**src/rtl/bcd_timer_ctrl.sv**
```systemverilog
// bcd_timer_ctrl: cascaded-decade BCD up/down timer with a start/stop/hold
// control FSM.
//
// Optional build macro: BCD_TIMER_RELOAD_EN. When it is defined, a run that
// reaches its terminal count reloads on the next edge and keeps running
// (periodic mode), and done never asserts. In the default build (macro
// undefined) a run stops in DONE at its terminal count.
//
// Ports:
//   clk     - clock, all state changes on the rising edge
//   rst     - synchronous active-high reset
//   start   - begin a run from IDLE/DONE, resume from HOLD
//   stop    - pause a run, or abort from HOLD to IDLE; wins over start
//   dwn_up  - direction, 0 = up, 1 = down; sampled only in LOAD
//   preset  - packed BCD target, digit 0 in bits [3:0]
//   count   - packed BCD current count
//   busy    - high in LOAD, RUN and HOLD
//   done    - high only in DONE
//   tc      - one-cycle pulse per terminal-count event
//   err     - sticky flag, a preset digit above 9 was clamped to 9
module bcd_timer_ctrl #(
    parameter int unsigned DIGITS = 4
) (
    input  logic                clk,
    input  logic                rst,
    input  logic                start,
    input  logic                stop,
    input  logic                dwn_up,
    input  logic [4*DIGITS-1:0] preset,
    output logic [4*DIGITS-1:0] count,
    output logic                busy,
    output logic                done,
    output logic                tc,
    output logic                err
);

    localparam int unsigned W = 4 * DIGITS;

    typedef enum logic [2:0] {
        S_IDLE,
        S_LOAD,
        S_RUN,
        S_HOLD,
        S_DONE
    } state_t;

    state_t         state;
    logic           dir;
    logic [W-1:0]   limit;

    logic [W-1:0]   clamped;
    logic           preset_bad;
    logic [W-1:0]   load_val;
    logic           load_term;
    logic [W-1:0]   stepped;
    logic           stepped_term;
    logic [3:0]     digit;
    logic           carry;

    // Preset digits above 9 are clamped to 9 and flagged.
    always_comb begin
        clamped    = '0;
        preset_bad = 1'b0;
        for (int unsigned i = 0; i < DIGITS; i++) begin
            if (preset[4*i +: 4] > 4'd9) begin
                clamped[4*i +: 4] = 4'd9;
                preset_bad        = 1'b1;
            end else begin
                clamped[4*i +: 4] = preset[4*i +: 4];
            end
        end
    end

    // Load value depends on the direction being latched in the same cycle.
    // Both directions are already terminal when the limit is zero.
    always_comb begin
        load_val  = dwn_up ? clamped : '0;
        load_term = (clamped == '0);
    end

    // One BCD step: a digit moves only while every lower digit wraps.
    always_comb begin
        stepped = count;
        carry   = 1'b1;
        digit   = 4'd0;
        for (int unsigned i = 0; i < DIGITS; i++) begin
            digit = count[4*i +: 4];
            if (carry) begin
                if (dir) begin
                    if (digit == 4'd0) begin
                        stepped[4*i +: 4] = 4'd9;
                    end else begin
                        stepped[4*i +: 4] = digit - 4'd1;
                        carry             = 1'b0;
                    end
                end else begin
                    if (digit >= 4'd9) begin
                        stepped[4*i +: 4] = 4'd0;
                    end else begin
                        stepped[4*i +: 4] = digit + 4'd1;
                        carry             = 1'b0;
                    end
                end
            end
        end
        stepped_term = dir ? (stepped == '0) : (stepped == limit);
    end

`ifdef BCD_TIMER_RELOAD_EN
    logic           run_at_term;
    logic [W-1:0]   reload_val;

    // Periodic mode: a count sitting at terminal is replaced by the reload value.
    always_comb begin
        run_at_term = dir ? (count == '0) : (count == limit);
        reload_val  = dir ? limit : '0;
    end
`endif

    // Control FSM with registered outputs; busy/done track the next state.
    always_ff @(posedge clk) begin
        if (rst) begin
            state <= S_IDLE;
            count <= '0;
            busy  <= 1'b0;
            done  <= 1'b0;
            tc    <= 1'b0;
            err   <= 1'b0;
            dir   <= 1'b0;
            limit <= '0;
        end else begin
            tc <= 1'b0;
            unique case (state)
                S_IDLE, S_DONE: begin
                    if (start && !stop) begin
                        state <= S_LOAD;
                        busy  <= 1'b1;
                        done  <= 1'b0;
                    end
                end

                S_LOAD: begin
                    dir   <= dwn_up;
                    limit <= clamped;
                    err   <= preset_bad;
                    count <= load_val;
                    if (load_term) begin
`ifdef BCD_TIMER_RELOAD_EN
                        state <= S_RUN;
                        tc    <= 1'b1;
`else
                        state <= S_DONE;
                        busy  <= 1'b0;
                        done  <= 1'b1;
                        tc    <= 1'b1;
`endif
                    end else begin
                        state <= S_RUN;
                    end
                end

                S_RUN: begin
                    if (stop) begin
                        state <= S_HOLD;
                    end else begin
`ifdef BCD_TIMER_RELOAD_EN
                        if (run_at_term) begin
                            count <= reload_val;
                            tc    <= (limit == '0);
                        end else begin
                            count <= stepped;
                            tc    <= stepped_term;
                        end
`else
                        count <= stepped;
                        if (stepped_term) begin
                            state <= S_DONE;
                            busy  <= 1'b0;
                            done  <= 1'b1;
                            tc    <= 1'b1;
                        end
`endif
                    end
                end

                S_HOLD: begin
                    if (stop) begin
                        state <= S_IDLE;
                        busy  <= 1'b0;
                        count <= '0;
                    end else if (start) begin
                        state <= S_RUN;
                    end
                end

                default: begin
                    state <= S_IDLE;
                    busy  <= 1'b0;
                    done  <= 1'b0;
                end
            endcase
        end
    end

endmodule

```
**config.mk**
```make
export PLATFORM = asap7
export DESIGN_NAME = bcd_timer_ctrl
export DESIGN_NICKNAME = d
export VERILOG_FILES = /design/src/rtl/bcd_timer_ctrl.sv
export SDC_FILE = /design/constraint.sdc
export NUM_CORES = 1
export LEC_CHECK = 0
export CORE_UTILIZATION = 55
export CORNER = TC
export CTS_BUF_LIST = BUFx4_ASAP7_75t_R BUFx8_ASAP7_75t_R
export DETAILED_ROUTE_END_ITERATION = 10
export DONT_BUFFER_PORTS = 1
export GPL_TIMING_DRIVEN = 0
export PLACE_DENSITY = 0.73
export SYNTH_ARGS = -nofsm -noshare
export SYNTH_HDL_FRONTEND = slang
export SYNTH_SLANG_ARGS = --single-unit
export TNS_END_PERCENT = 50
```
**constraint.sdc**
```tcl
# times in ps, capacitances in fF
create_clock -name clk -period 555 [get_ports clk]
set_clock_uncertainty 10 [all_clocks]
set_input_delay 83.25 -clock clk [delete_from_list [all_inputs] [get_ports clk]]
set_output_delay 83.25 -clock clk [all_outputs]
set_load 2 [all_outputs]
```
Word level (Yosys, flattened, before mapping)
Index checks and enable logic that the tools add are counted.
Storage, ports and cells
  output and inout bits: 20
  input bits: 21
  bits in registers: 40
  word-level logic and storage cells: 113
Cells by class
  $lt $le $gt $ge: 8
  mux-type cells: 61
  eq/ne operators: 12
  $add $sub $neg: 8
  reduce and logical (&&, ||, !) cells: 15
  bitwise logic cells: 1
Operators with widths (count)
  4-bit two-way mux: 19
  16-bit two-way mux: 3
  16-bit one-hot mux with 3 select lines: 1
  16-bit zero test: 2
  1-bit two-way mux: 28
  3-bit two-way mux: 6
  4-bit by 1-bit adder with 4-bit output, second input constant: 4
  16-bit == test: 1
  4-bit >= comparator, second input constant: 4
  4-bit > comparator, second input constant: 4
  4-bit zero test: 4
  4-bit by 1-bit subtractor with 4-bit output, second input constant: 4
  3-bit one-hot mux with 4 select lines: 1
  2-bit != test, second input constant: 5
  5-bit AND reduction: 2
  1-bit one-hot mux with 4 select lines: 2
  3-bit by 2-bit == test with 1-bit output, second input constant: 2
  3-bit != test, second input constant: 2
  3-bit AND reduction: 2
  3-bit by 1-bit == test with 1-bit output, second input constant: 1
  3-bit == test, second input constant: 1
  3-bit zero test: 1
  3-bit nonzero test: 1
  1-bit one-hot mux with 2 select lines: 1
  other kinds (4): 4

Longest topological paths before layout
Gate-level depths: netlist of run 1.
  word-level depth: 11
  mapped depth: 13
  mapped depth without buffers: 10

Least setup slack after synthesis of run 1
No wires, ideal clock.
  kind: reg-to-reg
  start: reg count[1]
  end: reg state[0]
  cell stages (with the launch flop): 13
  setup slack: 121.5 ps
  required time: 523.5 ps
  library setup time: 21.5 ps
  path buffers: 2
  clock period less this slack: 433.5 ps
  data arrival time: 402.0 ps
  cells stage by stage: DFFHQNx1 -> INVx3 -> OR5x1 -> BUFx6f -> AO222x2 -> BUFx6f -> OR3x1 -> OAI21x1 -> XOR2x1 -> AND5x2 -> AOI22x1 -> AO221x1 -> AOI21x1
On the way
  cells in the longest elaborated chain, start to end: 10
  elaborated cells between the ends (all ways): 20
  those cells by class: 2 x add/sub; 1 x order compare; 2 x eq/ne; 12 x mux; 3 x reduce/logical
Ends and longest elaborated chain
  from (decl): RTL line 30  | output logic [4*DIGITS-1:0] count,
  from (signal assigned): RTL line 146  | count <= load_val;
  from (signal assigned): RTL line 175  | count <= stepped;
  4-bit >= comparator / 4-bit zero test (equally long branches): RTL line 97, 90
  1-bit two-way mux (on tied branches): RTL line 97, 90
  1-bit two-way mux: RTL line 89  | if (dir) begin
  1-bit two-way mux (2 in a row): RTL line 88  | if (carry) begin
  4-bit two-way mux: RTL line 88
  16-bit == test / 16-bit zero test (equally long branches): RTL line 106  | stepped_term = dir ? (stepped == '0) : (stepped == limit);
  1-bit two-way mux (*): RTL line 106
  3-bit != test (no line) (*)
  3-bit AND reduction (no line) (*)
  to (signal assigned): RTL line 123  | state <= S_IDLE;
  to (signal assigned): RTL line 136  | state <= S_LOAD;
  to (signal assigned): RTL line 152  | state <= S_DONE;
  to (decl): RTL line 47  | state_t state;
Every way passes the cells marked *; elsewhere a longest branch is shown, timed or not.
A chain may end at the register's enable or synchronous reset.

Worst setup path in the final report of run 1
  start: reg count[1]
  end: reg state[1]
The elaborated chain is that of the path after synthesis.

==> flow_metrics.tcl, run 1 <==
set metrics [dict create \
    async_flop_share 0 \
    port-buffer-count 0 \
    antennaDiodeCount 0 \
    critPathRequiredTime_ps 590 \
    tightestPinTransition_ps 95.48 \
    routabilityCongestion 0.5390 \
    htreeDepth 2 \
    power_switching_mw 0.2408 \
    drt_iter0_drc 159 \
    min_period_ps 467.0 \
    avgSynthCellArea_um2 0.1177 \
    leakagePower_nw 47.62 \
    grt_start_max_net_pins 13 \
    wl_per_cell_um 2.322 \
    wl_mm 1.147 \
    start_util 0.5705 \
    ys_ff_latch 40 \
    arrival_ps 502 \
    p_per_area_nw_per_um2 11340 \
    rows 34 \
    clk_latency_ps 57 \
    die_width_um 11.46 \
    max-cap-violations 0 \
    grt_pass1_vias 3503 \
    path_max_fanout 10 \
    final_net_count 446 \
    synthSimpleGateAreaFrac 0.2501 \
    tns_ps 0 \
    clk_pin_slew_ps 23 \
    synth_top_cell_by_area "DFFHQNx1" \
    cp-end-kind "register" \
    netlist.area_leader.share 0.2370 \
    gr-usage-all-layers 0.1043 \
    p_int_mw 0.3488 \
    setup_viol 0 \
    yosys.area_share.xor_xnor 0.07852 \
    tritoncts "built" \
    synth_area_leaders "DFFHQNx1, OA211x2, AO21x1" \
    period_share 0.8414 \
    io_pins 41 \
    synthCells 418 \
    first_pass_iters 4 \
    synth_ff_type "DFFHQNx1" \
    hpwl_um 885.9 \
    final_antenna_net_count 0 \
    vdd_drop_max_v 0.002311 \
    swShare 0.4084 \
    syn2layout_area_growth_pct 5.658 \
    synth_comb_area_leader "compound AO/OA/AOI/OAI gates" \
    via_count 3956 \
    ctsRootBufferMaster "BUFx4" \
    synth_compound_area_frac 0.3289 \
    grt-ovfl-total 0 \
    clock_path_buffers 2 \
    yosys_warnings 1 \
    drc 0 \
    avgViaCountPerCell 8.008 \
    hold_ws_ps 29.21 \
    drive_gt1_frac 0.3756 \
    num-fill-cells 519 \
    hold_buffers 0 \
    rsz0062_at_grt "no" \
    slew_headroom 0.7016 \
    drv_slew 0 \
    hold_class "in2reg" \
    cts_buffers 5 \
    pwr-share-clk 0.088 \
    hold_viol_final 0 \
    coreArea_um2 86.26 \
    cts_setup_buffers 0 \
    combPwrFrac 0.664 \
    dieHeight_um 11.46 \
    fmax_mhz 2141 \
    yosysUniqueCellTypes 38 \
    cts_resized 0 \
    yosysSeqAreaShare 0.2370 \
    cp-start-kind "register" \
    synth_area_um2 49.21 \
    synth_common_cells "AO21x1, DFFHQNx1, INVx1" \
    outcome "complete, no violations" \
    synth_nets 439 \
    synth_fa_ha_area_frac 0 \
    p_seq_frac 0.248 \
    dieArea_um2 131.3 \
    criticalPathCategory "reg2reg" \
    clock-sinks 40 \
    grt_pass1_wl_mm 1.789 \
]
-- per-layer routing --
layer	share of wire	global-route usage	vias to the layer above	wire, um
M5	0.024	0.02208	0	27
M4	0.13	0.02916	28	152
M6	0	0	0	0
M3	0.50	0.2144	295	568
M1	-	-	1523	-
M2	0.35	0.2389	2110	398
M7	0	0	-	0
-- sequential cells by signal, indices dropped and copies added (netlist names) --
| signal | count |
|---|---|
| count | 16 |
| limit | 16 |
| state | 3 |
| busy | 1 |
| dir | 1 |
| done | 1 |
| err | 1 |
| tc | 1 |
-- worst max-delay path, stage by stage (launching register included) --
cell      delay [ps]
DFFHQNx1          81
INVx3             21
OR5x1             55
BUFx6f            25
AO222x2           45
BUFx6f            24
AOI211x1          15
AO21x2            26
XNOR2x2           38
AND5x2            25
AOI22x1           31
AO21x1            31
AND3x1            25
-- logic make-up (layout without fill, tap and decap cells) --
family,Yosys count,count (layout)
xor gates and xnor gates,24,24
buffers and inverters,79,87
AOI/OAI and AO/OA,142,142
and+or+nand+nor,133,133
DFF,40,40
-- power groups by stage --
stage                     logic [mW]  registers [mW]  clock network [mW]
after floorplan                0.350           0.149                   0
after global placement         0.387           0.150                   0
after detailed placement       0.388           0.150                   0
after CTS                      0.389           0.146              0.0527
after global routing           0.407           0.148              0.0546
final                          0.391           0.146              0.0520
-- cell usage in the layout (no fill, tap or decap), types with 2 or more instances in the layout --
| master | n |
|---|---|
| AO21x1 | 40 |
| DFFHQNx1 | 40 |
| INVx1 | 39 |
| OA211x2 | 36 |
| BUFx2 | 26 |
| NAND2x1 | 26 |
| AND3x1 | 23 |
| OA21x2 | 21 |
| OR3x1 | 20 |
| AND2x2 | 16 |
| NOR2x1 | 13 |
| XNOR2x2 | 13 |
| AND4x1 | 11 |
| XOR2x2 | 10 |
| OR2x2 | 9 |
| AO32x1 | 9 |
| AOI211x1 | 8 |
| AO221x1 | 8 |
| BUFx6f | 7 |
| OR4x1 | 7 |
| OAI21x1 | 6 |
| BUFx4 | 5 |
| INVx2 | 4 |
| AND5x1 | 4 |
| AOI21x1 | 4 |
| OR5x1 | 3 |
| BUFx3 | 2 |
| AO31x2 | 2 |
| AO21x2 | 2 |
| AOI22x1 | 2 |
-- layout make-up --
class                      count  area (um2)  area share
inverter                      44       2.100     0.04038
clock buffer                   6      0.6853     0.01318
multi-input combinational    299       32.35      0.6223
sequential                    40       11.66      0.2243
tap                           68       1.983     0.03814
clock inverter                 2      0.1166    0.002243
buffer                        35       3.091     0.05945
-- worst paths after layout --
check	from	endpoint	slack [ps]	depth (start not counted)
max	count[1]$_SDFFE_PP0P_	state[1]$_SDFFE_PP0P_	88	12
min reg2reg	done$_SDFFE_PP0P_	done$_SDFFE_PP0P_	48	1
max reg2reg	count[1]$_SDFFE_PP0P_	state[1]$_SDFFE_PP0P_	88	12
min	preset[11]	limit[9]$_SDFFE_PP0P_	29	2
-- per-stage QoR --
stage | setup WS, ps | instance area (um2) | utilization | total power, mW | cells
3_5_place_dp | 88.55 | 51.19 | 0.5935 | 0.5388 | 486
3_3_place_gp | 91.34 | 51.19 | 0.5935 | 0.5369 | 486
4_1_cts | 91.62 | 51.99 | 0.6028 | 0.5885 | 494
6_report | 88.03 | 51.99 | 0.6028 | 0.5897 | 494
2_1_floorplan | 121.5 | 49.21 | - | 0.4994 | 418
5_1_grt | 73.92 | 51.99 | 0.6028 | 0.6093 | 494
(Power assumes the default switching activity.)
==> run 2, diff against run 1 <==
--- a/config.mk
+++ b/config.mk
@@ -11,7 +11,7 @@
 export DETAILED_ROUTE_END_ITERATION = 10
 export DONT_BUFFER_PORTS = 1
 export GPL_TIMING_DRIVEN = 0
-export PLACE_DENSITY = 0.73
+export PLACE_DENSITY = 0.76
 export SYNTH_ARGS = -nofsm -noshare
 export SYNTH_HDL_FRONTEND = slang
 export SYNTH_SLANG_ARGS = --single-unit
==> constraint.sdc (replaced) <==
# times in ps, capacitances in fF
create_clock -name clk -period 397 [get_ports clk]
set_clock_uncertainty 10 [all_clocks]
set_input_delay 59.55 -clock clk [delete_from_list [all_inputs] [get_ports clk]]
set_output_delay 59.55 -clock clk [all_outputs]
set_load 2 [all_outputs]
==> flow_metrics.tcl, run 2 (synthesis results as in run 1) <==
set metrics [dict create \
    slew_headroom 0.7611 \
    drc 0 \
    first_pass_iters 4 \
    gr-usage-all-layers 0.1050 \
    p_per_area_nw_per_um2 16110 \
    seq_area_um2 11.68 \
    rsz0062_at_grt "yes" \
    max-cap-violations 0 \
    hold_ws_ps 5.830 \
    path_cells "BUFx3 -> AND3x4 -> OR3x1 -> BUFx6f -> BUFx6f -> AND3x1 -> AO21x2 -> XOR2x2 -> OA211x2 -> AND5x1 -> AOI22x1 -> AO221x1 -> AOI21x1" \
    hpwl_um 881.5 \
    hold_viol_final 0 \
    clock-sinks 40 \
    rows 34 \
    antennaDiodeCount 0 \
    critPathRequiredTime_ps 431 \
    ctsRootBufferMaster "BUFx4" \
    worst_slack_ps -41.00 \
    path_max_fanout 6 \
    final_util 0.6187 \
    cts_buffers 5 \
    vdd_drop_max_v 0.003502 \
    num-fill-cells 484 \
    drive_gt1_frac 0.4037 \
    final_net_count 456 \
    clk_latency_ps 57 \
    layout_common_cells "DFFHQNx1, INVx1, AO21x1, OA211x2" \
    reg_top3 "count: 16 flops, limit: 16 flops, state: 3 flops" \
    wl_per_cell_um 2.325 \
    coreArea_um2 86.26 \
    violations "negative setup slack" \
    clock_path_buffers 2 \
    placedCellCount 486 \
    dpl_cell_area_um2 51.21 \
    cp-end-kind "register" \
    syn2layout_area_growth_pct 8.443 \
    hold_class "in2reg" \
    cp-start-kind "register" \
    path_common_cell "BUFx6f" \
    routabilityCongestion 0.5403 \
    wl_mm 1.172 \
    port-buffer-count 0 \
    multi_input_area_um2 32.56 \
    drt_iter0_drc 137 \
    fmax_mhz 2283 \
    final_antenna_net_count 0 \
    crit_path_top_delay_cell "DFFHQNx1" \
    clk_pin_slew_ps 25 \
    io_pins 41 \
    dieArea_um2 131.3 \
    period_share 1.103 \
    layout_commonest_cell "DFFHQNx1" \
    setup_viol 6 \
    criticalPathCategory "reg2reg" \
    arrival_ps 472 \
    grt-ovfl-total 0 \
    cpPeakStageDelay_ps 63 \
    stdcell_count 504 \
    stdcell_area_um2 53.36 \
    min_period_ps 438.0 \
    dieHeight_um 11.46 \
    drv_slew 0 \
    avgViaCountPerCell 7.996 \
    die_width_um 11.46 \
    htreeDepth 2 \
    leakagePower_nw 50.26 \
    grt_start_max_net_pins 13 \
    via_count 4030 \
    tightestPinTransition_ps 76.44 \
    outcome "finished with violations" \
    grt_pass1_vias 3607 \
    start_util 0.5705 \
    tritoncts "built" \
    grt_pass1_wl_mm 1.816 \
]
==> run 2: changes by cell type in the layout (fill, tap and decap cells not counted), sizes merged <==
cell,previous run,this run
BUF,41,52
INV,46,45
==> run 2: metal layers <==
metal,up-vias,track usage,wire length [um]
M7,-,0,0
M6,0,0,0
M5,0,0.01741,22
M4,32,0.02825,150
M3,304,0.2227,583
M2,2153,0.2376,416
M1,1541,-,-
==> run 2: final timing paths <==
check | to | slack (ps) | from | cells past startpoint
setup / recovery | state[0]$_SDFFE_PP0P_ | -41 | count[2]$_SDFFE_PP0P_ | 13
hold / removal | limit[10]$_SDFFE_PP0P_ | 6 | preset[11] | 2
setup reg to reg | state[0]$_SDFFE_PP0P_ | -41 | count[2]$_SDFFE_PP0P_ | 13
hold reg to reg | done$_SDFFE_PP0P_ | 48 | done$_SDFFE_PP0P_ | 1
==> run 2: area by class of cell <==
cell class              count  share of cell area
inverters                  44             0.03962
well taps                  68             0.03716
plain buffers              34             0.05765
clock inverters             1            0.001366
multi-input cells         299              0.6101
repair buffers             11             0.01913
flip-flops and latches     40              0.2189
clock buffers               7             0.01612
==> run 2: worst max-delay path, delay by kind of cell (launching register included) <==
kind / cells / cell delay [ps]
AO/OA/AOI/OAI: 5 / 133
XOR/XNOR: 1 / 34
buffers and inverters: 3 / 68
flip-flops: 1 / 63
AND/OR/NAND/NOR: 4 / 113
==> run 2: per-stage QoR <==
| step | total power [mW] | setup TNS [ps] | setup slack, ps |
|---|---|---|---|
| finish | 0.8597 | -229.6 | -41.00 |
| detailed placement | 0.7537 | -301.3 | -59.52 |
| CTS | 0.8456 | -223.0 | -39.59 |
| floorplan | 0.6981 | -127.5 | -25.18 |
| global placement | 0.7500 | -286.9 | -55.24 |
| global route | 0.8846 | -276.2 | -49.88 |
==> run 2: timing repair <==
item | CTS | global route
pin swaps | 6 | 12
resized for setup | 6 | 5
hold buffers | 0 | 0
endpoints found under the setup margin | 6 | 6
setup buffers | 10 | 1
==> run 2: where the power goes <==
part / internal, mW / switching [mW] / leakage [nW]
sequential: 0.182 / 0.0217 / 8.99
combinational: 0.291 / 0.283 / 40.1
clock: 0.0407 / 0.0413 / 1.15
